Note: the PDK is modified. The flow below ran on IHP SG13G2 with a modified .lib file, in which the cells' delays, pin capacitances and power were randomly rescaled. The results are therefore not those of the original IHP SG13G2. The other PDK files (.lef, .gds, wire RC) are unchanged.

===== config.mk =====
export PLATFORM = ihp-sg13g2
export DESIGN_NAME = memory_responder
export DESIGN_NICKNAME = d
export VERILOG_FILES = /design/src/rtl/memory_responder_pkg.sv /design/src/rtl/memory_responder_word_ram.sv /design/src/rtl/memory_responder.sv
export SDC_FILE = /design/constraint.sdc
export NUM_CORES = 2
export LEC_CHECK = 0
export BUFFER_PORTS_ARGS = -buffer_cell sg13g2_buf_2
export CORE_MARGIN = 20
export CORE_UTILIZATION = 31
export DETAILED_ROUTE_END_ITERATION = 16
export LIB_FILES = /design/modified/sg13g2_stdcell_typ_1p20V_25C.lib
export PLACE_DENSITY = 0.55
export SLEW_MARGIN = 5
export SYNTH_ARGS = -nofsm -noshare
export SYNTH_HDL_FRONTEND = slang
export SYNTH_SLANG_ARGS = --single-unit
export TNS_END_PERCENT = 100

===== constraint.sdc =====
create_clock -name clk -period 1.2 [get_ports clk]
set_input_delay 0.12 -clock clk [delete_from_list [all_inputs] [get_ports clk]]
set_output_delay 0.12 -clock clk [all_outputs]
set_load 0.03 [all_outputs]

===== src/rtl/memory_responder_pkg.sv =====
// Shared bus codes, FSM state encoding and the boot image written during reset.
package memory_responder_pkg;

  localparam logic MEM_READ  = 1'b0;
  localparam logic MEM_WRITE = 1'b1;

  localparam logic [3:0] OP_LOAD  = 4'h3;
  localparam logic [3:0] OP_ADD   = 4'h7;
  localparam logic [3:0] OP_STORE = 4'hB;

  typedef enum logic [1:0] {
    MEM_IDLE = 2'd0,
    MEM_RD   = 2'd1,
    MEM_WR   = 2'd2,
    MEM_LD   = 2'd3
  } mem_state_e;

  // Which registered source currently drives MBR_in.
  typedef enum logic [1:0] {
    SRC_ZERO = 2'd0,
    SRC_RAM  = 2'd1,
    SRC_ERR  = 2'd2
  } mbr_src_e;

  localparam logic [7:0]  PL_LOAD_ADDR  = 8'd20;
  localparam logic [7:0]  PL_ADD_ADDR   = 8'd21;
  localparam logic [7:0]  PL_STORE_ADDR = 8'd22;
  localparam logic [7:0]  PL_X_ADDR     = 8'h80;
  localparam logic [7:0]  PL_Y_ADDR     = 8'h81;
  localparam logic [15:0] PL_LOAD_INSN  = {OP_LOAD,  12'h180};
  localparam logic [15:0] PL_ADD_INSN   = {OP_ADD,   12'h181};
  localparam logic [15:0] PL_STORE_INSN = {OP_STORE, 12'h182};
  localparam logic [15:0] PL_X_VAL      = 16'd5;
  localparam logic [15:0] PL_Y_VAL      = 16'd7;

  function automatic int unsigned addr_width(input int unsigned depth);
    return (depth > 1) ? $clog2(depth) : 1;
  endfunction

endpackage


===== src/rtl/memory_responder_word_ram.sv =====
// DEPTH x 16 word array: one synchronous write port, registered read port, no reset.
// The boot image is written on every clock edge while init is high.
module memory_responder_word_ram
  import memory_responder_pkg::*;
#(
  parameter int unsigned DEPTH = 256,
  parameter int unsigned AW    = 8
) (
  input  logic          clk,
  input  logic          init,
  input  logic          we,
  input  logic [AW-1:0] waddr,
  input  logic [15:0]   wdata,
  input  logic          re,
  input  logic [AW-1:0] raddr,
  output logic [15:0]   rdata
);

  logic [15:0] mem [2**AW];

  always_ff @(posedge clk) begin
    if (init) begin
      if (32'(PL_LOAD_ADDR)  < DEPTH) mem[PL_LOAD_ADDR[AW-1:0]]  <= PL_LOAD_INSN;
      if (32'(PL_ADD_ADDR)   < DEPTH) mem[PL_ADD_ADDR[AW-1:0]]   <= PL_ADD_INSN;
      if (32'(PL_STORE_ADDR) < DEPTH) mem[PL_STORE_ADDR[AW-1:0]] <= PL_STORE_INSN;
      if (32'(PL_X_ADDR)     < DEPTH) mem[PL_X_ADDR[AW-1:0]]     <= PL_X_VAL;
      if (32'(PL_Y_ADDR)     < DEPTH) mem[PL_Y_ADDR[AW-1:0]]     <= PL_Y_VAL;
    end else if (we) begin
      mem[waddr] <= wdata;
    end
    if (re) rdata <= mem[raddr];
  end

endmodule


===== src/rtl/memory_responder.sv =====
// Zero-wait-state memory target for the CPU MAR/MBR bus, with a side loader port,
// saturating access counters and a sticky address-error flag.
module memory_responder
  import memory_responder_pkg::*;
#(
  parameter int unsigned DEPTH    = 256,
  parameter bit          PRELOAD  = 1'b1,
  parameter logic [15:0] ERR_WORD = 16'hDEAD
) (
  input  logic        clk,
  input  logic        rst_n,
  input  logic [7:0]  MAR,
  input  logic [15:0] MBR_out,
  output logic [15:0] MBR_in,
  input  logic        Mem_EN,
  input  logic        Mem_CS,
  input  logic        ld_valid,
  output logic        ld_ready,
  input  logic [7:0]  ld_addr,
  input  logic [15:0] ld_data,
  output logic [1:0]  mem_state,
  output logic [15:0] rd_count,
  output logic [15:0] wr_count,
  output logic        addr_err
);

  localparam int unsigned AW = addr_width(DEPTH);

  mem_state_e    state;
  mbr_src_e      mbr_src;
  logic          rd_req, wr_req, ld_req;
  logic          cpu_ok, ld_ok;
  logic          ram_init, ram_we, ram_re;
  logic [AW-1:0] ram_waddr;
  logic [15:0]   ram_wdata, ram_rdata;

  assign rd_req   = Mem_EN & (Mem_CS == MEM_READ);
  assign wr_req   = Mem_EN & (Mem_CS == MEM_WRITE);
  assign ld_req   = ~Mem_EN & ld_valid;
  assign ld_ready = ~Mem_EN;

  assign cpu_ok = 32'(MAR) < DEPTH;
  assign ld_ok  = 32'(ld_addr) < DEPTH;

  // Reset gates every array access so an in-flight write is dropped.
  assign ram_init  = PRELOAD & ~rst_n;
  assign ram_we    = rst_n & ((wr_req & cpu_ok) | (ld_req & ld_ok));
  assign ram_re    = rst_n & rd_req & cpu_ok;
  assign ram_waddr = Mem_EN ? MAR[AW-1:0] : ld_addr[AW-1:0];
  assign ram_wdata = Mem_EN ? MBR_out : ld_data;

  memory_responder_word_ram #(
    .DEPTH (DEPTH),
    .AW    (AW)
  ) u_ram (
    .clk   (clk),
    .init  (ram_init),
    .we    (ram_we),
    .waddr (ram_waddr),
    .wdata (ram_wdata),
    .re    (ram_re),
    .raddr (MAR[AW-1:0]),
    .rdata (ram_rdata)
  );

  always_ff @(posedge clk or negedge rst_n) begin
    if (!rst_n) begin
      state    <= MEM_IDLE;
      mbr_src  <= SRC_ZERO;
      rd_count <= '0;
      wr_count <= '0;
      addr_err <= 1'b0;
    end else if (rd_req) begin
      state   <= MEM_RD;
      mbr_src <= cpu_ok ? SRC_RAM : SRC_ERR;
      if (rd_count != '1) rd_count <= rd_count + 1'b1;
      if (!cpu_ok) addr_err <= 1'b1;
    end else if (wr_req) begin
      state <= MEM_WR;
      if (wr_count != '1) wr_count <= wr_count + 1'b1;
      if (!cpu_ok) addr_err <= 1'b1;
    end else if (ld_req) begin
      state <= MEM_LD;
      if (!ld_ok) addr_err <= 1'b1;
    end else begin
      state <= MEM_IDLE;
    end
  end

  // MBR_in is a select between registered sources: the RAM read register only
  // loads on in-range reads, so it holds across writes, loads and idle cycles.
  always_comb begin
    MBR_in = '0;
    unique case (mbr_src)
      SRC_RAM: MBR_in = ram_rdata;
      SRC_ERR: MBR_in = ERR_WORD;
      default: MBR_in = '0;
    endcase
  end

  assign mem_state = state;

endmodule


===== ihp-sg13g2_excerpts/config.mk =====
# Some lines of ihp-sg13g2/config.mk
# The design's config.mk overrides what is set with ?=.
export DONT_USE_CELLS += \
sg13g2_lgcp_1 \
sg13g2_sighold \
sg13g2_slgcp_1 \
sg13g2_dfrbp_2
export IO_PLACER_V ?= Metal2
export IO_PLACER_H ?= Metal3
export MIN_ROUTING_LAYER    ?= Metal2
export MAX_ROUTING_LAYER    ?= Metal5

===== ihp-sg13g2_excerpts/tech.lef =====
# Some lines of ihp-sg13g2/lef/sg13g2_tech.lef
LAYER Metal2
  TYPE ROUTING ;
  DIRECTION VERTICAL ;
  PITCH 0.48 ;
  WIDTH 0.20 ;
END Metal2
LAYER Metal3
  TYPE ROUTING ;
  DIRECTION HORIZONTAL ;
  PITCH 0.42 ;
  WIDTH 0.20 ;
END Metal3
LAYER Metal4
  TYPE ROUTING ;
  DIRECTION VERTICAL ;
  PITCH 0.48 ;
  WIDTH 0.20 ;
END Metal4
LAYER Metal5
  TYPE ROUTING ;
  DIRECTION HORIZONTAL ;
  PITCH 0.42 ;
  WIDTH 0.20 ;
END Metal5
# Some lines of ihp-sg13g2/lef/sg13g2_stdcell.lef
SITE CoreSite
  CLASS CORE ;
  SIZE 0.48 BY 3.78 ;
END CoreSite

===== ihp-sg13g2_excerpts/setRC.tcl =====
# Some lines of ihp-sg13g2/setRC.tcl
# Resistance in kohm and capacitance in pF, per um of wire. Final timing uses extracted values instead.
set_layer_rc -layer Metal2 -resistance 2.53519E-03 -capacitance 1.69121E-04
set_layer_rc -layer Metal3 -resistance 1.54329E-03 -capacitance 1.82832E-04
set_layer_rc -layer Metal4 -resistance 6.31424E-04 -capacitance 1.66454E-04
set_layer_rc -layer Metal5 -resistance 6.84051E-04 -capacitance 8.57431E-05
set_wire_rc -signal -resistance 2.07259E-03 -capacitance 1.73072E-04
set_wire_rc -clock -resistance 2.48603E-03 -capacitance 1.44812E-04

===== ihp-sg13g2_excerpts/modified/cells.lib =====
/* modified .lib (not the original values) */
/* An excerpt, not the whole library; the values are the modified ones that the flow read. It holds,
   for a selection of cell families, the type with the most instances after synthesis. Some cells of
   the worst setup path after layout are included. Some of that path's arcs have their delay table,
   with only the index points near the path's slews and loads. Where several tables fit an arc's
   edges, the slowest sets its delay; tables that set no delay on this path are left out. Further
   tables are examples, with their first few index points only. Other cells, attributes and tables
   are omitted. */
/* /design/modified/sg13g2_stdcell_typ_1p20V_25C.lib (modified) */
library (sg13g2_stdcell_typ_1p20V_25C) {
  delay_model : table_lookup;
  capacitive_load_unit (1,pf);
  leakage_power_unit : "1pW";
  time_unit : "1ns";
  voltage_unit : "1V";
  nom_voltage : 1.2;
  power_lut_template (POWER_7x7ds1) {
    variable_1 : input_transition_time;
    variable_2 : total_output_net_capacitance;
  }
  lu_table_template (TIMING_DELAY_7x7ds1) {
    variable_1 : input_net_transition;
    variable_2 : total_output_net_capacitance;
  }
  power_lut_template (passive_POWER_7x1ds1) {
    variable_1 : input_transition_time;
  }
  cell (sg13g2_a21oi_1) {
    area : 9.072;
    cell_leakage_power : 61.8176;
    pin (Y) {
      direction : "output";
      function : "!((A1*A2)+B1)";
    }
    pin (A1) {
      direction : "input";
      capacitance : 0.00346601;
      rise_capacitance : 0.00343381;
      fall_capacitance : 0.00349821;
    }
    pin (A2) {
      direction : "input";
      capacitance : 0.00350691;
      rise_capacitance : 0.00356019;
      fall_capacitance : 0.00345363;
    }
    pin (B1) {
      direction : "input";
      capacitance : 0.00331003;
      rise_capacitance : 0.00339112;
      fall_capacitance : 0.00322896;
    }
  }
  cell (sg13g2_a22oi_1) {
    area : 10.8486;
    pin (Y) {
      direction : "output";
      function : "!((A1*A2)+(B1*B2))";
      timing () {
        related_pin : "B2";
        timing_sense : negative_unate;
        timing_type : combinational;
        when : "(A1 * !A2)";
        cell_fall (TIMING_DELAY_7x7ds1) {
          index_1 ("0.174, 0.3294");
          index_2 ("0.001, 0.0234, 0.039");
          values ( \
            "0.0660191, 0.183809, 0.245059", \
            "0.0832878, 0.234117, 0.305704" \
          );
        }
      }
    }
    pin (A1) {
      direction : "input";
      capacitance : 0.00356915;
      rise_capacitance : 0.00354266;
      fall_capacitance : 0.00359565;
    }
    pin (A2) {
      direction : "input";
      capacitance : 0.00356004;
      rise_capacitance : 0.00361912;
      fall_capacitance : 0.00350098;
    }
    pin (B1) {
      direction : "input";
      capacitance : 0.00349355;
      rise_capacitance : 0.00365131;
      fall_capacitance : 0.0033358;
    }
    pin (B2) {
      direction : "input";
      capacitance : 0.0034677;
      rise_capacitance : 0.00354061;
      fall_capacitance : 0.0033948;
    }
  }
  cell (sg13g2_and2_1) {
    area : 9.072;
    cell_leakage_power : 82.566;
    pin (X) {
      direction : "output";
      function : "(A*B)";
      timing () {
        related_pin : "B";
        timing_sense : positive_unate;
        timing_type : combinational;
        cell_fall (TIMING_DELAY_7x7ds1) {
          index_1 ("0.0186, 0.0966");
          index_2 ("0.001, 0.0234");
          values ( \
            "0.0442403, 0.0849348", \
            "0.0701034, 0.111612" \
          );
        }
      }
    }
    pin (A) {
      direction : "input";
      capacitance : 0.00289852;
      rise_capacitance : 0.00290058;
      fall_capacitance : 0.00289644;
    }
    pin (B) {
      direction : "input";
      capacitance : 0.00289118;
      rise_capacitance : 0.00295203;
      fall_capacitance : 0.00283032;
    }
  }
  cell (sg13g2_buf_8) {
    area : 23.5872;
    cell_leakage_power : 533.371;
    pin (X) {
      direction : "output";
      function : "A";
      timing () {
        related_pin : "A";
        timing_sense : positive_unate;
        timing_type : combinational;
        cell_rise (TIMING_DELAY_7x7ds1) {
          index_1 ("0.6408, 1.263");
          index_2 ("0.001, 0.1872, 0.312");
          values ( \
            "0.182596, 0.263595, 0.301906", \
            "0.242558, 0.339423, 0.37724" \
          );
        }
      }
    }
    pin (A) {
      direction : "input";
      capacitance : 0.00899407;
      rise_capacitance : 0.00914429;
      fall_capacitance : 0.00884386;
    }
  }
  cell (sg13g2_dfrbpq_1) {
    area : 48.9888;
    cell_leakage_power : 316.52;
    pin (Q) {
      direction : "output";
      function : "IQ";
      timing () {
        related_pin : "CLK";
        timing_sense : non_unate;
        timing_type : rising_edge;
        cell_fall (TIMING_DELAY_7x7ds1) {
          index_1 ("0.0186, 0.0966");
          index_2 ("0.001, 0.0234");
          values ( \
            "0.0833139, 0.112924", \
            "0.103623, 0.133301" \
          );
        }
      }
    }
    pin (CLK) {
      direction : "input";
      capacitance : 0.00310204;
      rise_capacitance : 0.00332567;
      fall_capacitance : 0.00284114;
      internal_power () {
        rise_power (passive_POWER_7x1ds1) {
          index_1 ("0.0186, 0.0966, 0.174");
          values ( \
            "0.00762229, 0.00735574, 0.00737396" \
          );
        }
      }
    }
    pin (D) {
      direction : "input";
      capacitance : 0.00158997;
      rise_capacitance : 0.00157867;
      fall_capacitance : 0.00160129;
    }
    pin (RESET_B) {
      direction : "input";
      capacitance : 0.00569706;
      rise_capacitance : 0.00570818;
      fall_capacitance : 0.00568779;
    }
    ff (IQ,IQN) {
      clear : "RESET_B'";
      clocked_on : "CLK";
      next_state : "D";
    }
  }
  cell (sg13g2_inv_1) {
    area : 5.4432;
    cell_leakage_power : 40.322;
    pin (Y) {
      direction : "output";
      function : "!(A)";
      timing () {
        related_pin : "A";
        timing_sense : negative_unate;
        timing_type : combinational;
        cell_rise (TIMING_DELAY_7x7ds1) {
          index_1 ("0.0186, 0.0966");
          index_2 ("0.001, 0.0234, 0.039");
          values ( \
            "0.0158348, 0.0653706, 0.0986655", \
            "0.0306717, 0.0980818, 0.132703" \
          );
        }
      }
    }
    pin (A) {
      direction : "input";
      capacitance : 0.00326889;
      rise_capacitance : 0.00332789;
      fall_capacitance : 0.00320991;
    }
  }
  cell (sg13g2_mux4_1) {
    area : 38.1024;
    cell_leakage_power : 404.528;
    pin (X) {
      direction : "output";
      function : "(A0*(!S0*!S1))+(A1*(S0*!S1))+(A2*(!S0*S1))+(A3*(S0*S1))";
      timing () {
        related_pin : "A2";
        timing_sense : positive_unate;
        timing_type : combinational;
        cell_fall (TIMING_DELAY_7x7ds1) {
          index_1 ("0.0186, 0.0966");
          index_2 ("0.001, 0.0234");
          values ( \
            "0.0985327, 0.145541", \
            "0.117061, 0.164076" \
          );
        }
      }
      internal_power () {
        related_pin : "S1";
        rise_power (POWER_7x7ds1) {
          index_1 ("0.0186, 0.0966");
          index_2 ("0.001, 0.0234");
          values ( \
            "0.00520553, 0.00541497", \
            "0.00541091, 0.00566459" \
          );
        }
      }
    }
    pin (A0) {
      direction : "input";
      capacitance : 0.00247634;
      rise_capacitance : 0.00251503;
      fall_capacitance : 0.00243764;
    }
    pin (A1) {
      direction : "input";
      capacitance : 0.00245617;
      rise_capacitance : 0.00249249;
      fall_capacitance : 0.00241986;
    }
    pin (A2) {
      direction : "input";
      capacitance : 0.00247513;
      rise_capacitance : 0.00251229;
      fall_capacitance : 0.00243798;
    }
    pin (A3) {
      direction : "input";
      capacitance : 0.0025301;
      rise_capacitance : 0.00256622;
      fall_capacitance : 0.00249398;
    }
    pin (S0) {
      direction : "input";
      capacitance : 0.00734141;
      rise_capacitance : 0.00874929;
      fall_capacitance : 0.00593354;
    }
    pin (S1) {
      direction : "input";
      capacitance : 0.00446606;
      rise_capacitance : 0.00451524;
      fall_capacitance : 0.00441689;
    }
  }
  cell (sg13g2_nand2_1) {
    area : 7.2576;
    cell_leakage_power : 49.5598;
    pin (Y) {
      direction : "output";
      function : "!(A*B)";
      timing () {
        related_pin : "A";
        timing_sense : negative_unate;
        timing_type : combinational;
        cell_rise (TIMING_DELAY_7x7ds1) {
          index_1 ("0.0186, 0.0966");
          index_2 ("0.001, 0.0234");
          values ( \
            "0.0129493, 0.0495104", \
            "0.0249122, 0.0738224" \
          );
        }
      }
    }
    pin (A) {
      direction : "input";
      capacitance : 0.00323224;
      rise_capacitance : 0.00327896;
      fall_capacitance : 0.00318553;
    }
    pin (B) {
      direction : "input";
      capacitance : 0.00333549;
      rise_capacitance : 0.00346755;
      fall_capacitance : 0.00320342;
    }
  }
  cell (sg13g2_nor2_1) {
    area : 7.2576;
    cell_leakage_power : 40.6325;
    pin (Y) {
      direction : "output";
      function : "!(A+B)";
      timing () {
        related_pin : "A";
        timing_sense : negative_unate;
        timing_type : combinational;
        cell_rise (TIMING_DELAY_7x7ds1) {
          index_1 ("0.0186, 0.0966");
          index_2 ("0.001, 0.0234, 0.039");
          values ( \
            "0.0314609, 0.129688, 0.197022", \
            "0.049208, 0.15303, 0.220591" \
          );
        }
      }
    }
    pin (A) {
      direction : "input";
      capacitance : 0.00276702;
      rise_capacitance : 0.00274108;
      fall_capacitance : 0.00279295;
    }
    pin (B) {
      direction : "input";
      capacitance : 0.00265634;
      rise_capacitance : 0.00272342;
      fall_capacitance : 0.00258926;
    }
  }
  cell (sg13g2_o21ai_1) {
    area : 9.072;
    cell_leakage_power : 97.5128;
    pin (Y) {
      direction : "output";
      function : "!((A1+A2)*B1)";
      timing () {
        related_pin : "A2";
        timing_sense : negative_unate;
        timing_type : combinational;
        cell_fall (TIMING_DELAY_7x7ds1) {
          index_1 ("0.0186, 0.0966, 0.174");
          index_2 ("0.001, 0.0234");
          values ( \
            "0.0349969, 0.118969", \
            "0.0556834, 0.150179", \
            "0.0669915, 0.17591" \
          );
        }
      }
      internal_power () {
        related_pin : "B1";
        rise_power (POWER_7x7ds1) {
          index_1 ("0.0186, 0.0966, 0.174");
          index_2 ("0.001, 0.0234");
          values ( \
            "0.000966638, 0.00125977", \
            "0.000879099, 0.00112505", \
            "0.000963732, 0.00104248" \
          );
        }
      }
    }
    pin (A1) {
      direction : "input";
      capacitance : 0.0028321;
      rise_capacitance : 0.00290991;
      fall_capacitance : 0.00275429;
    }
    pin (A2) {
      direction : "input";
      capacitance : 0.0028061;
      rise_capacitance : 0.00296313;
      fall_capacitance : 0.00264907;
    }
    pin (B1) {
      direction : "input";
      capacitance : 0.00269609;
      rise_capacitance : 0.00277168;
      fall_capacitance : 0.0026205;
    }
  }
  cell (sg13g2_or2_1) {
    area : 9.072;
    cell_leakage_power : 50.5538;
    pin (X) {
      direction : "output";
      function : "(A+B)";
      timing () {
        related_pin : "A";
        timing_sense : positive_unate;
        timing_type : combinational;
        cell_rise (TIMING_DELAY_7x7ds1) {
          index_1 ("0.0186, 0.0966, 0.174");
          index_2 ("0.001, 0.0234, 0.039");
          values ( \
            "0.0512937, 0.11133, 0.150854", \
            "0.0851127, 0.145625, 0.185198", \
            "0.106922, 0.168226, 0.207761" \
          );
        }
      }
    }
    pin (A) {
      direction : "input";
      capacitance : 0.00269094;
      rise_capacitance : 0.00268064;
      fall_capacitance : 0.00270123;
    }
    pin (B) {
      direction : "input";
      capacitance : 0.00250386;
      rise_capacitance : 0.00256037;
      fall_capacitance : 0.00244734;
    }
  }
  cell (sg13g2_tiehi) {
    area : 7.2576;
    cell_leakage_power : 27.2911;
    pin (L_HI) {
      direction : "output";
      function : "1";
    }
  }
  cell (sg13g2_xnor2_1) {
    area : 14.5152;
    cell_leakage_power : 107.122;
    pin (Y) {
      direction : "output";
      function : "!(A^B)";
      timing () {
        related_pin : "A";
        timing_sense : non_unate;
        timing_type : combinational;
        cell_rise (TIMING_DELAY_7x7ds1) {
          index_1 ("0.0186, 0.0966, 0.174");
          index_2 ("0.001, 0.0234, 0.039");
          values ( \
            "0.0342695, 0.117441, 0.174099", \
            "0.0516208, 0.137707, 0.194594", \
            "0.0623997, 0.155211, 0.212589" \
          );
        }
      }
    }
    pin (A) {
      direction : "input";
      capacitance : 0.00489096;
      rise_capacitance : 0.00491983;
      fall_capacitance : 0.00486208;
    }
    pin (B) {
      direction : "input";
      capacitance : 0.00442683;
      rise_capacitance : 0.00444536;
      fall_capacitance : 0.0044083;
    }
  }
}

Results with the modified .lib:
# The excerpt's cells in the synthesized netlist
# synth_cell_usage
cell	n	area_um2
dfrbpq_1	4147	203156.6
o21ai_1	2665	24176.9
nand2_1	2655	19268.9
nor2_1	1856	13470.1
a21oi_1	1794	16275.2
mux4_1	1044	39778.9
buf_8	877	20686.0
and2_1	94	852.8
a22oi_1	89	965.5
or2_1	27	244.9
xnor2_1	20	290.3
inv_1	19	103.4
tiehi	1	7.3
types not in the excerpt (27)	2074	25220.2
all cells	17362	364496.9

# Slew, load and delay along the final worst setup path
# Loads are pin plus wire capacitance. Wire resistance can move a delay away from a plain table lookup.
# layout_launch
path_kind	flip-flop to flip-flop
launch_clk_at_ns	0.5263
# layout_path_arcs
cell	arc	edges	input_wire_delay_ns	in_slew_ns	load_cap_pF	cell_delay_ns
dfrbpq_1	CLK->Q	rise->fall	0.0000	0.0221	0.0072	0.0923
mux4_1	A2->X	fall->fall	0.0001	0.0168	0.0043	0.1050
and2_1	B->X	fall->fall	0.0000	0.0241	0.0089	0.0603
a21oi_2	B1->Y	fall->rise	0.0001	0.0273	0.0302	0.1158
o21ai_1	A2->Y	rise->fall	0.0016	0.1298	0.0172	0.1330
o21ai_1	A2->Y	fall->rise	0.0004	0.1172	0.0796	0.5725
buf_8	A->X	rise->rise	0.0087	0.7059	0.0147	0.1949
a22oi_1	A2->Y	rise->fall	0.0004	0.0448	0.0051	0.0680
a221oi_1	A1->Y	fall->rise	0.0000	0.0651	0.0179	0.2456
a22oi_1	B2->Y	rise->fall	0.0005	0.2491	0.0039	0.0916
# layout_capture
t_arrival_ns	2.2172
required_ns	1.6552
setup_slack_ns	-0.5620

Results with the modified .lib:
==> run summary <==
Pins over their fanout limit: 5
Num ports: 105
Cell area after technology mapping: 365000 sq um
RSZ-0062 raised after global routing: yes
Warning count from the yosys run: 1
Half-perimeter wire length after placement: 740000 um
Type of the tightest min-delay check: reg -> reg
Worst path bufs/invs: 1
Achievable Freq: 568 MHz
TritonCTS Buffers: 716
First-iteration detailed-routing DRC count: 8139
Slew Viols, Final: 0
TNS Setup: -89.22 ns
Post-Place Cells: 23600
Slew at the pin closest to its max-slew limit: 0.706 ns
Clock Path Buffers: 5
Violations in the final reports: max-fanout violations, negative setup slack
Placeable Area: 1170000 sq um
Die Span Y: 1120 um
Antenna violations before repair: 33
Non-filler cells, final: 24400
Total number of vias: 148000
Critical Path RT: 1.66 ns
Worst-case vdd ir drop: 28.5 mV
# rows: 286
Slowest cell on crit path: sg13g2_o21ai_1
Chip width: 1120 um
Port Buf Inserts: 103
Die area: 1260000 sq um
Largest incremental delay on the critical path: 0.57 ns
First-pass GRT wire length: 1310000 um
Source-to-sink clock delay at the later pin of the worst-skew pair: 0.53 ns
Run status: finished, violations left
Pin count of the biggest net entering global routing: 17
Remaining max-slew budget at the tightest pin: 71.8%
Startpoint Class: register
Layout cell share with drive strength beyond 1: 16.0%
Total clock sinks: 4147
DRC violation count after routing: 0
Fraction of synthesized area in multiplexers: 12.0%
Most area-consuming cells after synthesis: sg13g2_dfrbpq_1 56%, sg13g2_mux4_1 11%, sg13g2_o21ai_1 6.6%
Arr. time, crit path: 2.22 ns
Compound-cell area share of the yosys netlist: 11.8%
Number of global-route vias before repair: 151000
Total routed wirelength: 937000 um
Routed wirelength normalized by instance count: 38.4 um
Proportion of netlist area held by the largest area contributor: 55.7%
Global-route congestion overflow total: 0
Number of instances in the synthesized netlist: 17400
Sequential-to-total area share from yosys stat: 55.7%
Post-synthesis simple-gate area fraction: 10.8%
Number of failing setup endpoints in the final timing report: 1163
Number of nets in the final layout: 24500
Combined global-route utilization of all metal layers: 9.26%
Initial Util: 31.1%
Top cell family by delay on the critical path: compound AO/OA/AOI/OAI gates
Flip-flop and latch count after synthesis: 4147
Area share of xor/xnor cells in the synthesized design: 0.112%
Combinational family with the most area after synthesis: multiplexers
Power density of the placed cells: 577 nW/um^2
Synth Flop Type: sg13g2_dfrbpq_1
Final Util: 38.8%
Via-per-instance ratio: 6.07
Final critical delay including setup and external delays: 1.76 ns
Library cells used by synthesis: 40
Worst hold-check slack: 0.153 ns
Number of tap instances: 0
Leakage dissipation: 24100 nW
TritonCTS clock tree: done
Sequence of cells on the critical path: mux4_1 -> and2_1 -> a21oi_2 -> o21ai_1 -> o21ai_1 -> buf_8 -> a22oi_1 -> a221oi_1 -> a22oi_1
Endpoints failing hold: 0
Maximum fanout along the worst path: 2
Mean post-synth cell area: 21.0 sq um
Worst setup skew after layout: 0.0232 ns
Cell taking the most area after synthesis: sg13g2_dfrbpq_1
Placer congestion estimate: 0.514
Maximum Capacitance Violations: 0
First-pass DRT Iterations: 5
Post-route clock period utilization: 147%
P&R area growth vs syn: 24.6%
Setup Crit Path Kind: reg -> reg
Worst Setup Slack, final: -0.562 ns
CTS clock-pin slew for the worst setup and hold paths: 0.02 ns
Antenna Nets Post-Route: 0
Setup crit end kind: register
Clock H-tree levels: 7
Clock Tree Root: sg13g2_buf_16
==> power by group <==
group,switching [mW],internal [mW]
sequential,2.07,134
combinational,12.6,7.52
clock,47.4,58.0
total,62.1,200
==> sequential cells by signal, indices dropped and copies added (netlist names) <==
signal       cells
u_ram.mem     4096
rd_count        16
u_ram.rdata     16
wr_count        16
mem_state        2
mbr_src          1
==> metrics by stage <==
| step | total power [mW] | instance area, sq um | setup slack, ns |
|---|---|---|---|
| floorplan | 148 | 394000 | 0.0583 |
| global placement | 157 | 419000 | -1.31 |
| detailed placement | 157 | 419000 | -1.29 |
| CTS | 262 | 454000 | -0.618 |
| global route | 270 | 454000 | -0.704 |
| finish | 262 | 454000 | -0.562 |
==> cells in the mapped netlist, types with 2 or more instances <==
cell type / n
sg13g2_a21o_1: 18
sg13g2_a21oi_1: 1794
sg13g2_a221oi_1: 86
sg13g2_a22oi_1: 89
sg13g2_and2_1: 94
sg13g2_and3_1: 6
sg13g2_and4_1: 6
sg13g2_buf_1: 152
sg13g2_buf_16: 18
sg13g2_buf_2: 416
sg13g2_buf_4: 570
sg13g2_buf_8: 877
sg13g2_dfrbpq_1: 4147
sg13g2_inv_1: 19
sg13g2_inv_2: 3
sg13g2_inv_4: 2
sg13g2_mux2_1: 220
sg13g2_mux4_1: 1044
sg13g2_nand2_1: 2655
sg13g2_nand2_2: 20
sg13g2_nand2b_1: 192
sg13g2_nand2b_2: 3
sg13g2_nand3_1: 163
sg13g2_nand3b_1: 5
sg13g2_nand4_1: 36
sg13g2_nor2_1: 1856
sg13g2_nor2_2: 48
sg13g2_nor2b_1: 25
sg13g2_nor2b_2: 8
sg13g2_nor3_1: 54
sg13g2_nor3_2: 2
sg13g2_nor4_1: 6
sg13g2_o21ai_1: 2665
sg13g2_or2_1: 27
sg13g2_or3_1: 5
sg13g2_xnor2_1: 20
sg13g2_xor2_1: 8
==> path summary, 6_finish.rpt <==
| path | start | end | slack, ns | cells past startpoint |
|---|---|---|---|---|
| setup / recovery | u_ram.mem[99][4] | u_ram.rdata[4] | -0.56 | 9 |
| hold / removal | rd_count[3] | rd_count[3] | 0.15 | 1 |
| setup reg to reg | u_ram.mem[99][4] | u_ram.rdata[4] | -0.56 | 9 |
| hold reg to reg | rd_count[3] | rd_count[3] | 0.15 | 1 |
| max in group asynchronous | rst_n | mbr_src[0] | 0.20 | 6 |
| min in group asynchronous | rst_n | rd_count[4] | 0.61 | 4 |
==> timing repair <==
| item | 4_1_cts | 5_1_grt |
|---|---|---|
| hold buffers | 60 | 10 |
| resized for setup | 128 | 74 |
| setup endpoints to repair | 246 | 3486 |
| pin swaps | 41 | 28 |
| endpoints found under the hold margin | 752 | 97 |
| setup buffers | 10 | 15 |
==> cells in the final DEF, fill, tap and decap left out, types with 11 or more instances in the layout <==
master,count
sg13g2_buf_1,1160
sg13g2_buf_16,736
sg13g2_dlygate4sd3_1,58
sg13g2_dfrbpq_2,11
sg13g2_a21oi_2,19
sg13g2_a221oi_1,86
sg13g2_o21ai_1,2665
sg13g2_a21o_1,18
sg13g2_or2_1,26
sg13g2_nor3_1,54
sg13g2_a21oi_1,1776
sg13g2_xnor2_1,20
sg13g2_nand2_1,2651
sg13g2_buf_4,859
sg13g2_nor2_2,58
sg13g2_buf_8,1344
sg13g2_nand2_2,24
sg13g2_nor2_1,1846
sg13g2_nor2b_1,24
sg13g2_dfrbpq_1,4136
sg13g2_nand4_1,36
sg13g2_mux4_1,1044
sg13g2_inv_1,17
sg13g2_nand2b_1,190
sg13g2_nand3_1,163
sg13g2_a22oi_1,89
sg13g2_mux2_1,217
sg13g2_and2_1,84
sg13g2_buf_2,816
sg13g2_tiehi,4112
==> cell type report <==
class / instances / area (sq um)
Antenna cell: 8 / 43.5
Clock buffer: 724 / 32800
Fill cell: 70200 / 717000
Inverter: 24 / 151
Multi-Input combinational cell: 11200 / 127000
Sequential cell: 4147 / 203000
Tie cell: 4113 / 29900
Timing Repair Buffer: 4251 / 61500
==> logic make-up after synthesis <==
kind of cell | Yosys count
flip-flops | 4147
buffers and inverters | 2057
AND/OR/NAND/NOR | 5211
other | 2
AO/OA/AOI/OAI | 4653
XOR/XNOR | 28
multiplexers | 1264
==> routing by layer <==
metal   up-vias  global-route usage [%]  routed length, um
Metal1    74800                       -                  -
Metal2    70500                    20.7             457000
Metal3     2891                    16.2             442000
Metal4       90                   0.406              34100
Metal5        -                  0.0953               3900
Power figures use the tool's default switching activity.
